--- src/rtl/ramloader_pkg.sv ---
// ramloader_pkg
// Shared definitions for the CoreABC RAM APB loader: FSM state encoding,
// RAM geometry (256 words x 16 bits), CSR offsets and CTRL/STATUS bit
// positions. Imported by coreabc_ram_apb_loader and ramloader_clear_seq.
package ramloader_pkg;

  localparam int ADDR_W = 8;
  localparam int DATA_W = 16;

  // CSR offset selected by PADDR[0] when PADDR[8]=1
  localparam logic CSR_CTRL = 1'b0;
  localparam logic CSR_FILL = 1'b1;

  // CTRL write bits
  localparam int CTRL_START_BIT    = 0;
  localparam int CTRL_CLR_DONE_BIT = 1;

  // STATUS read bits
  localparam int STATUS_BUSY_BIT = 0;
  localparam int STATUS_DONE_BIT = 1;

  typedef enum logic [2:0] {
    ST_IDLE,
    ST_WR,
    ST_RD_ISSUE,
    ST_RD_DONE,
    ST_CLEAR
  } state_t;

endpackage

--- src/rtl/ramloader_clear_seq.sv ---
// ramloader_clear_seq
// Clear/fill sequencer: holds the FILL pattern, the BUSY and sticky DONE
// flags and the 8-bit address counter that sweeps all 256 RAM words.
// Only built when RAMLOADER_CLEAR_EN is defined.
// Ports:
//   clk, rst_n      clock, asynchronous active-low reset
//   ctrl_wr         one-cycle CTRL write strobe (only issued while idle)
//   fill_wr         one-cycle FILL write strobe
//   wdata           CSR write data
//   busy, done      STATUS flags
//   last            high during the cycle that writes word 255
//   count           current clear address
//   fill            current fill pattern
`ifdef RAMLOADER_CLEAR_EN
module ramloader_clear_seq
  import ramloader_pkg::*;
(
  input  logic              clk,
  input  logic              rst_n,
  input  logic              ctrl_wr,
  input  logic              fill_wr,
  input  logic [DATA_W-1:0] wdata,
  output logic              busy,
  output logic              done,
  output logic              last,
  output logic [ADDR_W-1:0] count,
  output logic [DATA_W-1:0] fill
);

  logic              busy_q, busy_d;
  logic              done_q, done_d;
  logic [ADDR_W-1:0] count_q, count_d;
  logic [DATA_W-1:0] fill_q, fill_d;
  logic              start;

  // A start request while already busy is dropped.
  assign start = ctrl_wr && wdata[CTRL_START_BIT] && !busy_q;
  assign last  = busy_q && (count_q == {ADDR_W{1'b1}});

  // Next-state: counter advances every busy cycle and wraps to 0 after 255.
  always_comb begin
    busy_d  = busy_q;
    done_d  = done_q;
    count_d = count_q;
    fill_d  = fill_q;
    if (fill_wr) fill_d = wdata;
    if (ctrl_wr && wdata[CTRL_CLR_DONE_BIT]) done_d = 1'b0;
    if (start) begin
      busy_d  = 1'b1;
      count_d = '0;
    end else if (busy_q) begin
      count_d = count_q + 1'b1;
      if (last) begin
        busy_d = 1'b0;
        done_d = 1'b1;
      end
    end
  end

  always_ff @(posedge clk or negedge rst_n) begin
    if (!rst_n) begin
      busy_q  <= 1'b0;
      done_q  <= 1'b0;
      count_q <= '0;
      fill_q  <= '0;
    end else begin
      busy_q  <= busy_d;
      done_q  <= done_d;
      count_q <= count_d;
      fill_q  <= fill_d;
    end
  end

  assign busy  = busy_q;
  assign done  = done_q;
  assign count = count_q;
  assign fill  = fill_q;

endmodule
`endif

--- src/rtl/coreabc_ram_apb_loader.sv ---
// coreabc_ram_apb_loader
// APB3 slave giving a host direct access to the CoreABC 256x16 RAM through
// its synchronous port interface (registered read). Writes complete with no
// wait state, reads with one. Optional clear/fill sequencer enabled by the
// RAMLOADER_CLEAR_EN macro; without it CSR reads return 0 and CSR writes
// are accepted with no effect.
// Ports:
//   PCLK, NSYSRESET          clock (also clocks the RAM), async active-low reset
//   PSEL/PENABLE/PWRITE      APB control
//   PADDR[8:0]               [8]=0 RAM word [7:0]; [8]=1 CSR, [0]: 0=CTRL/STATUS 1=FILL
//   PWDATA/PRDATA            APB data
//   PREADY/PSLVERR           APB completion / error
//   RAM_WEN/RAM_REN          RAM write / read enables
//   RAM_WADDR/RAM_RADDR      RAM addresses
//   RAM_WD/RAM_RD            RAM write data / registered read data
module coreabc_ram_apb_loader
  import ramloader_pkg::*;
(
  input  logic        PCLK,
  input  logic        NSYSRESET,
  input  logic        PSEL,
  input  logic        PENABLE,
  input  logic        PWRITE,
  input  logic [8:0]  PADDR,
  input  logic [15:0] PWDATA,
  output logic [15:0] PRDATA,
  output logic        PREADY,
  output logic        PSLVERR,
  output logic        RAM_WEN,
  output logic        RAM_REN,
  output logic [7:0]  RAM_WADDR,
  output logic [7:0]  RAM_RADDR,
  output logic [15:0] RAM_WD,
  input  logic [15:0] RAM_RD
);

  state_t            state_q, state_d;
  logic              pready_q, pready_d;
  logic              pslverr_q, pslverr_d;
  logic [DATA_W-1:0] prdata_q, prdata_d;
  logic              ram_wen_q, ram_wen_d;
  logic              ram_ren_q, ram_ren_d;
  logic [ADDR_W-1:0] ram_waddr_q, ram_waddr_d;
  logic [ADDR_W-1:0] ram_raddr_q, ram_raddr_d;
  logic [DATA_W-1:0] ram_wd_q, ram_wd_d;
  logic [DATA_W-1:0] csr_rdata;
  logic              setup;

  assign setup = PSEL && !PENABLE;

`ifdef RAMLOADER_CLEAR_EN
  logic              ctrl_wr, fill_wr;
  logic              clr_busy, clr_done, clr_last;
  logic [ADDR_W-1:0] clr_count;
  logic [DATA_W-1:0] clr_fill;

  ramloader_clear_seq u_clear_seq (
    .clk     (PCLK),
    .rst_n   (NSYSRESET),
    .ctrl_wr (ctrl_wr),
    .fill_wr (fill_wr),
    .wdata   (PWDATA),
    .busy    (clr_busy),
    .done    (clr_done),
    .last    (clr_last),
    .count   (clr_count),
    .fill    (clr_fill)
  );

  // CSR read mux: STATUS flags or the FILL pattern.
  always_comb begin
    csr_rdata = '0;
    if (PADDR[0] == CSR_FILL) begin
      csr_rdata = clr_fill;
    end else begin
      csr_rdata[STATUS_BUSY_BIT] = clr_busy;
      csr_rdata[STATUS_DONE_BIT] = clr_done;
    end
  end
`else
  assign csr_rdata = '0;
`endif

  // Next-state logic. All APB/RAM outputs are registered: a setup cycle
  // decides what the following access cycle presents.
  always_comb begin
    state_d     = state_q;
    pready_d    = 1'b0;
    pslverr_d   = 1'b0;
    prdata_d    = '0;
    ram_wen_d   = 1'b0;
    ram_ren_d   = 1'b0;
    ram_waddr_d = ram_waddr_q;
    ram_raddr_d = ram_raddr_q;
    ram_wd_d    = ram_wd_q;
`ifdef RAMLOADER_CLEAR_EN
    ctrl_wr     = 1'b0;
    fill_wr     = 1'b0;
`endif
    case (state_q)
      ST_IDLE: begin
        if (setup) begin
          if (!PADDR[8]) begin
            if (PWRITE) begin
              ram_waddr_d = PADDR[7:0];
              ram_wd_d    = PWDATA;
              ram_wen_d   = 1'b1;
              pready_d    = 1'b1;
              state_d     = ST_WR;
            end else begin
              ram_raddr_d = PADDR[7:0];
              ram_ren_d   = 1'b1;
              state_d     = ST_RD_ISSUE;
            end
          end else begin
            pready_d = 1'b1;
            if (PWRITE) begin
`ifdef RAMLOADER_CLEAR_EN
              ctrl_wr = (PADDR[0] == CSR_CTRL);
              fill_wr = (PADDR[0] == CSR_FILL);
              if (ctrl_wr && PWDATA[CTRL_START_BIT]) state_d = ST_CLEAR;
`endif
            end else begin
              prdata_d = csr_rdata;
            end
          end
        end
      end
      ST_WR:       state_d = ST_IDLE;
      ST_RD_ISSUE: begin
        pready_d = 1'b1;
        state_d  = ST_RD_DONE;
      end
      ST_RD_DONE:  state_d = ST_IDLE;
      ST_CLEAR: begin
        // The sequencer owns the RAM write port; the APB side only answers
        // CSR reads and rejects everything else.
        if (setup) begin
          pready_d = 1'b1;
          if (!PADDR[8] || PWRITE) pslverr_d = 1'b1;
          else                     prdata_d  = csr_rdata;
        end
`ifdef RAMLOADER_CLEAR_EN
        if (clr_last) state_d = ST_IDLE;
`else
        state_d = ST_IDLE;
`endif
      end
      default: state_d = ST_IDLE;
    endcase
  end

  always_ff @(posedge PCLK or negedge NSYSRESET) begin
    if (!NSYSRESET) begin
      state_q     <= ST_IDLE;
      pready_q    <= 1'b0;
      pslverr_q   <= 1'b0;
      prdata_q    <= '0;
      ram_wen_q   <= 1'b0;
      ram_ren_q   <= 1'b0;
      ram_waddr_q <= '0;
      ram_raddr_q <= '0;
      ram_wd_q    <= '0;
    end else begin
      state_q     <= state_d;
      pready_q    <= pready_d;
      pslverr_q   <= pslverr_d;
      prdata_q    <= prdata_d;
      ram_wen_q   <= ram_wen_d;
      ram_ren_q   <= ram_ren_d;
      ram_waddr_q <= ram_waddr_d;
      ram_raddr_q <= ram_raddr_d;
      ram_wd_q    <= ram_wd_d;
    end
  end

  // Read data comes straight from the RAM's output register in RD_DONE.
  assign PRDATA  = (state_q == ST_RD_DONE) ? RAM_RD : prdata_q;
  assign PREADY  = pready_q;
  assign PSLVERR = pslverr_q;
  assign RAM_REN   = ram_ren_q;
  assign RAM_RADDR = ram_raddr_q;

`ifdef RAMLOADER_CLEAR_EN
  assign RAM_WEN   = ram_wen_q | clr_busy;
  assign RAM_WADDR = clr_busy ? clr_count : ram_waddr_q;
  assign RAM_WD    = clr_busy ? clr_fill  : ram_wd_q;
`else
  assign RAM_WEN   = ram_wen_q;
  assign RAM_WADDR = ram_waddr_q;
  assign RAM_WD    = ram_wd_q;
`endif

endmodule
--- config.mk ---
export PLATFORM = asap7
export DESIGN_NAME = coreabc_ram_apb_loader
export DESIGN_NICKNAME = d
export VERILOG_FILES = /design/src/rtl/ramloader_pkg.sv /design/src/rtl/ramloader_clear_seq.sv /design/src/rtl/coreabc_ram_apb_loader.sv
export SDC_FILE = /design/constraint.sdc
export NUM_CORES = 1
export LEC_CHECK = 0
export ABC_AREA = 1
export BUFFER_PORTS_ARGS = -buffer_cell BUFx4_ASAP7_75t_R
export CAP_MARGIN = 40
export CORE_MARGIN = 1
export CORE_UTILIZATION = 46
export CORNER = TC
export DETAILED_ROUTE_END_ITERATION = 8
export PLACE_DENSITY = 0.78
export SLEW_MARGIN = 20
export SYNTH_ARGS = -nofsm -noshare
export SYNTH_HDL_FRONTEND = slang
export SYNTH_SLANG_ARGS = --single-unit
--- constraint.sdc ---
# times in ps, capacitances in fF
create_clock -name PCLK -period 191 [get_ports PCLK]
set_input_delay 38.2 -clock PCLK [delete_from_list [all_inputs] [get_ports PCLK]]
set_output_delay 38.2 -clock PCLK [all_outputs]
set_load 0.5 [all_outputs]
==> Word level (Yosys, flattened, before mapping) <==
Index checks and enable logic that the tools add are counted.
{ "op_classes": {"addsub": 0, "n_mul": 0, "div_mod_pow": 0, "magnitude_cmp": 0, "eq_ne": 5, "n_shift": 0, "n_mux": 20, "bitwise_logic": 2, "reduce_logical": 8} }
{ "op_table": {"columns": ["cell", "count"], "rows": [
  ["16-bit two-way mux", 1],
  ["1-bit two-way mux", 14],
  ["4-bit AND reduction", 2],
  ["3-bit by 2-bit equality test with 1-bit output, second input constant", 2],
  ["3-bit two-way mux", 2],
  ["3-bit case mux with 2 select lines", 1],
  ["2-bit inequality test, second input constant", 2],
  ["3-bit equality test, second input constant", 1],
  ["3-bit logical NOT", 1],
  ["1-bit case mux with 3 select lines", 1],
  ["1-bit logical NOT", 2],
  ["2-bit two-way mux", 1],
  ["1-bit NOT", 2],
  ["2-bit AND reduction", 1],
  ["1-bit logical AND", 1],
  ["1-bit logical OR", 1]
]} }
{ "word_totals": {"register_bits": 39, "latch_bits": 0, "mem_bits_rw": 0, "rom_bits": 0, "inputBits": 46, "out_inout_bits": 52, "elab_cells": 43, "mem_count": 0} }

==> Longest topological paths before layout <==
Gate-level depths: netlist of the first run.
{ "logic_depth": {"word_depth": 5, "ltp_mapped": 6, "depth_no_buf": 5} }

==> Worst setup path after synthesis of the first run <==
Ideal clock, no wire load.
{ "synth_timing": {"kind": "reg-to-output", "start": "reg state_q[1]", "end": "out PRDATA[10]", "t_arrival_ps": 178.7, "required_time_ps": 152.8, "setup_slack_ps": -25.9, "stages_incl_launch_ff": 4, "path_buffers": 1, "cell_sequence": "DFFASRHQNx1 INVx1 BUFx2 AND3x1"} }
{ "synth_via": {"elab_chain_len": 2} }
{ "synth_rtl": {"columns": ["element", "line", "text"], "rows": [
  ["from (decl)", "coreabc_ram_apb_loader.sv:37", "state_t state_q, state_d;"],
  ["from (signal assigned)", "coreabc_ram_apb_loader.sv:165", "state_q <= state_d;"],
  ["3-bit by 2-bit equality test with 1-bit output", "coreabc_ram_apb_loader.sv:178", "assign PRDATA = (state_q == ST_RD_DONE) ? RAM_RD : prdata_q;"],
  ["16-bit two-way mux", "coreabc_ram_apb_loader.sv:178", null],
  ["to (decl)", "coreabc_ram_apb_loader.sv:26", "output logic [15:0] PRDATA,"]
]} }
Every way passes these cells.

==> Worst setup path after layout of the first run <==
{ "layout_timing": {"start": "reg state_q[0]", "end": "out PRDATA[14]"} }
The elaborated chain is that of the path after synthesis.

==> metrics.md, run 1 <==
| Metric | Value |
|---|---|
| Status | `complete, but fails checks` |
| Failing checks | `setup timing` |
| Mean Syn Cell Area | `0.153 sq um` |
| Cell area after layout | `57.0 sq um` |
| CP Launch Type | `register` |
| Critical path required time | `153 ps` |
| Tmin final | `256 ps` |
| Crit-path cells | `INVx2 -> BUFx6f -> AND3x1 -> BUFx4f` |
| Clock buffer depth | `2` |
| Slowest CP cell | `DFFASRHQNx1` |
| Die Y | `10.6 um` |
| Routed vias/inst | `5.60` |
| Lkg Pwr | `48.9 nW` |
| Worst slew pin tran | `104 ps` |
| Max Clk Rate | `3900 MHz` |
| Die ar. | `112 sq um` |
| Cells after Synth | `222` |
| Worst setup path class | `reg -> out` |
| Antenna viol nets, final | `0` |
| Power per cell area | `28200 nW/um^2` |
| CTS tree | `built` |
| Layout area overhead | `67.6%` |
| GRT Util Overall | `0.0898` |
| M3 wire len | `404 um` |
| Final Wtd Congestion | `0.513` |
| Clk Latency, worst-skew pair | `52 ps` |
| Drt wl/cell | `1.64 um` |
| FF-to-FF Start | `state_q[0]` |
| Hold_ws | `3.91 ps` |
| Peak VDD IR | `7.98 mV` |
| DRC Markers | `0` |
| Cell Rows | `31` |
| Share of layout cells above drive strength 1 | `0.565` |
| Worst setup path endpoint | `PRDATA[14]` |
| Vias post-DR | `2706` |
| Finish-stage setup viols | `51` |
| Fin Setup TNS | `-1926 ps` |
| Worst-path clk slew | `34 ps` |
| Initial Utilization | `0.476` |
| R2R depth | `6` |
| Worst Hold Class | `in -> async` |
| Max_cap viols | `0` |
| Largest net degree at the start of global routing | `38` |
| RSZ-0062 raised after global routing | `true` |
| I/O Buffers | `96` |
| Worst path max stage delay | `73 ps` |
| First-pass GRT wire length | `1.27 mm` |
| DIE WIDTH | `10.6 um` |
| Slew HR | `0.675` |
| Crit end category | `output pin` |
| Max-slew violations | `0` |
| Drt first-iter violations | `33` |
| CTS Buf Count | `5` |
| Fillcell total | `320` |
| M4 wire len | `63 um` |
| CP Depth | `4` |
| R2r endpoint | `RAM_WD[8]` |
| # IOs | `98` |
| H-Tree Depth | `2` |
| Mapped cell area | `34.0 sq um` |
| Vias in the first global route | `2705` |
| Core area | `71.4 sq um` |
| Setup WS post-layout | `-65.2 ps` |
| Reg-to-reg slack, setup | `-35 ps` |
| Root Driver | `BUFx2` |
| M2 wire length | `263 um` |
| Number of distinct library cells after synthesis | `19` |
| Buf/Inv on CP | `3` |
| YS warnings | `1` |
| Number of diodes | `0` |
| Grt total ovfl | `0` |
| Arrival @ worst endpoint | `218 ps` |
| Critical-path maximum fanout | `8` |
| Clk sinks | `37` |
| Final clock skew | `3.52 ps` |
| Placement-stage cell area | `47.3 sq um` |
| #FFs+latches synth | `37` |
| TritonRoute pass-1 iters | `3` |
| Fin nets | `467` |
| Part of the Yosys area used for sequential elements | `0.413` |
| Final hold vios | `0` |
| Worst Setup SP | `state_q[0]` |
| Crit share post-route | `1.34` |
| Crit path max-delay family | `flip-flops` |
| Dpl hpwl | `541 um` |
| Routed WL | `793 um` |
## worst min path at each step
stage                         start           end  slack (ps)
after floorplan           NSYSRESET        PREADY          17
after global placement    NSYSRESET  RAM_RADDR[6]          60
after detailed placement  NSYSRESET  RAM_RADDR[6]          60
after CTS                  PADDR[6]  RAM_RADDR[6]          10
after global routing      NSYSRESET       RAM_REN           5
final                     NSYSRESET  RAM_RADDR[6]           4
## flip-flops by register name, summed over array words and instances (netlist names)
signal / flops
RAM_REN: 1
RAM_WADDR: 8
RAM_WEN: 1
RAM_WD: 16
state_q: 2
PREADY: 1
RAM_RADDR: 8
## cell usage after synthesis, drive strengths merged
master	count	area, sq um
OA21	3	0.306
NAND3	32	5.13
BUF	13	1.78
TIELO	1	0.0437
TIEHI	1	0.0437
OAI21	32	3.73
DFFASRHQN	37	14.0
AND3	17	1.49
NAND2	37	4.64
INV	41	1.85
AOI21	1	0.117
NOR2	7	0.846
## worst reg2reg max path: stages, from the launching register on
cell         delay (ps)
DFFASRHQNx1          71
BUFx3                28
BUFx6f               17
AND3x4               35
BUFx6f               26
NAND3x1              18
NAND2x2              16
## through the flow
step / power [W] / utilization / std cells / worst slack [ps]
3_5_place_dp: 0.00112 / 0.663 / 418 / -24.2
5_1_grt: 0.00166 / 0.798 / 483 / -71.9
4_1_cts: 0.00151 / 0.770 / 467 / -59.5
3_3_place_gp: 0.00111 / 0.663 / 418 / -20.1
2_1_floorplan: 0.000849 / - / 258 / -25.5
6_report: 0.00161 / 0.798 / 483 / -65.2
## power breakdown
group	total (W)	internal (W)	switching, W
clock network	0.000122	0.0000493	0.0000727
registers	0.000399	0.000357	0.0000423
logic	0.00109	0.000612	0.000474
## cells by family (layout without fill, tap and decap cells)
family                 Yosys count  in the layout  synth area share
other                            2             38           0.00257
flip-flops                      37             37             0.413
AND/OR/NAND/NOR                 93             93             0.356
AO/OA/AOI/OAI                   36             36             0.122
buffers and inverters           54            217             0.107
## placed cells by master (no fill, tap or decap), types with 2 or more instances in the layout
cell type	instances
AND3x1	16
BUFx12f	4
BUFx2	7
BUFx3	52
BUFx4	45
BUFx4f	37
BUFx6f	30
DFFASRHQNx1	37
INVx1	22
INVx2	17
INVx3	2
NAND2x1	13
NAND2x2	24
NAND3x1	21
NAND3x2	11
NOR2x1	3
NOR2x2	4
OA21x2	3
OAI21x1	32
TIEHIx1	37
## final cells by class
| class | count | area, sq um | area share |
|---|---|---|---|
| Inverter | 41 | 2.10 | 0.0368 |
| Clock buffer | 7 | 0.612 | 0.0107 |
| Sequential cell | 37 | 14.0 | 0.246 |
| Tie cell | 38 | 1.66 | 0.0292 |
| Timing Repair Buffer | 169 | 19.0 | 0.333 |
| Tap cell | 62 | 1.81 | 0.0317 |
| Multi-Input combinational cell | 129 | 17.8 | 0.313 |
## what timing repair did
item / in CTS / in global routing
hold endpoints to repair: 27 / 0
setup buffers: 34 / 16
hold buffers: 1 / 0
pin swaps: 56 / 23
gates resized for setup: 95 / 25
endpoints found under the setup margin: 81 / 85
gates cloned: 7 / 0
## routing by layer
metal  share of wire  GRT usage  vias up
M6                 0          0        0
M4             0.079     0.0305       69
M3              0.51      0.186      168
M1                 -          -     1042
M7                 0          0        -
M5             0.078     0.0400        0
M2              0.33      0.182     1427
Power figures use the tool's default switching activity.
==> run 2, diff against run 1 <==
SETUP_SLACK_MARGIN = 20.0   (was not set)
==> run 2 against run 1 <==
Effect of this change: the flow still finishes with violations (setup timing); hold slack better by 2.0 ps; global-route usage down 0.057 points; sequential share of layout area down 0.22 points; non-clock buffer count up 6; utilization up 0.71 points; clock power up 6%; critical endpoint is now PRDATA[11]; combinational power about the same; via count up 1.9%; final area up 0.90%; wire length up 2.5%; critical path type unchanged; die area unchanged; power up 1.9%.
==> metrics.md, run 2 (synthesized netlist as in run 1, its figures left out) <==
| Metric | Value |
|---|---|
| Tmin final | `252 ps` |
| Routed vias/inst | `5.62` |
| TritonRoute pass-1 iters | `3` |
| Core area | `71.4 sq um` |
| Fin nets | `474` |
| Vias in the first global route | `2691` |
| Status | `complete, but fails checks` |
| Crit path max-delay family | `flip-flops` |
| Peak VDD IR | `8.35 mV` |
| I/O Buffers | `96` |
| Drt first-iter violations | `28` |
| CP Launch Type | `register` |
| Max-slew violations | `0` |
| H-Tree Depth | `2` |
| Layout area overhead | `69.1%` |
| Clk sinks | `37` |
| Critical path required time | `153 ps` |
| Clock buffer depth | `2` |
| Grt total ovfl | `0` |
| Dpl hpwl | `555 um` |
| Fin cells | `491` |
| DRC Markers | `0` |
| Arrival @ worst endpoint | `214 ps` |
| Antenna viol nets, final | `0` |
| DP Worst Slack | `-24.0 ps` |
| GRT Util Overall | `0.0892` |
| Buf/Inv on CP | `2` |
| Crit end category | `output pin` |
| CTS tree | `built` |
| Most common cell after layout, fill and taps aside | `BUFx3` |
| Worst Hold Class | `in -> async` |
| Slowest CP cell | `DFFASRHQNx1` |
| DP Cell Count | `423` |
| Number of diodes | `0` |
| Crit share post-route | `1.32` |
| Finish-stage setup viols | `52` |
| Worst path max stage delay | `81 ps` |
| Fillcell total | `317` |
| Max FFs per register | `16` |
| Worst slew pin tran | `97.9 ps` |
| Worst-path clk slew | `37 ps` |
| Power per cell area | `28500 nW/um^2` |
| Final hold vios | `0` |
| Fin Setup TNS | `-2112 ps` |
| DIE WIDTH | `10.6 um` |
| Drt wl/cell | `1.66 um` |
| Final clock skew | `2.51 ps` |
| Initial Utilization | `0.476` |
| Final Wtd Congestion | `0.512` |
| Slew HR | `0.694` |
| Max_cap viols | `0` |
| Crit-path cells | `INVx2 -> AND3x1 -> BUFx4f` |
| Clk Latency, worst-skew pair | `51 ps` |
| Root Driver | `BUFx2` |
| CTS Buf Count | `5` |
| Vias post-DR | `2757` |
| Share of layout cells above drive strength 1 | `0.576` |
| Die Y | `10.6 um` |
| Total power | `0.00164 W` |
| First-pass GRT wire length | `1.28 mm` |
| Cell Rows | `31` |
| # IOs | `98` |
| Max Clk Rate | `3970 MHz` |
| Die ar. | `112 sq um` |
| Critical-path maximum fanout | `8` |
| Hold_ws | `5.92 ps` |
| Setup WS post-layout | `-60.8 ps` |
| Routed WL | `813 um` |
| RSZ-0062 raised after global routing | `true` |
| Failing checks | `setup timing` |
| Largest net degree at the start of global routing | `38` |
| Worst setup path class | `reg -> out` |
| Commonest non-fill, non-tap cells in the layout | `BUFx3 (56), BUFx4 (45), DFFASRHQNx1 (37), TIEHIx1 (37), BUFx6f (36)` |
| Lkg Pwr | `50.4 nW` |
==> run 2: changes by cell type in the layout (fill, tap and decap cells not counted), sizes merged <==
cell / before / now
INV: 41 / 43
BUF: 176 / 182
==> run 2: repair_timing <==
item / CTS / global route
setup buffers: 34 / 17
hold endpoints to repair: 31 / 0
setup endpoints to repair: 87 / 87
hold buffers: 1 / 0
pin swaps: 52 / 27
gates cloned: 8 / 0
gates resized for setup: 119 / 11
==> run 2: final cells by class <==
cell class	count	area, sq um	area share
inverter	41	2.17	0.0378
sequential	37	14.0	0.244
tap	62	1.81	0.0314
clock inverter	1	0.0729	0.00127
tie	38	1.66	0.0289
multi-input combinational	129	17.2	0.300
timing repair inverter	1	0.0583	0.00101
clock buffer	7	0.612	0.0107
timing repair buffer	175	19.9	0.345
==> run 2: where the power goes <==
group          internal [W]  switching [W]
logic              0.000631       0.000473
registers          0.000357      0.0000473
clock network     0.0000515      0.0000772
total               0.00104       0.000598
==> run 2: metrics by stage <==
stage | area (sq um) | util
after CTS | 55.7 | 0.780
final | 57.5 | 0.805
after global placement | 47.8 | 0.669
after floorplan | 35.8 | -
after global routing | 57.5 | 0.805
after detailed placement | 47.8 | 0.669
==> run 2: final timing paths <==
path | from | end | slack (ps) | depth (start not counted)
min in group PCLK | PADDR[6] | RAM_RADDR[6] | 7 | 3
max | state_q[1] | PRDATA[11] | -61 | 3
max reg2reg | state_q[1] | RAM_WD[11] | -42 | 7
min reg2reg | RAM_WADDR[4] | RAM_WADDR[4] | 67 | 3
min | NSYSRESET | RAM_RADDR[5] | 6 | 2
max in group asynchronous | NSYSRESET | RAM_WADDR[1] | 146 | 2
==> run 2: layer usage <==
layer  wire length, um  GRT usage
M2                 264      0.183
M3                 416      0.184
M4                  74     0.0356
M5                  58     0.0340
M6                   0          0
M7                   0          0
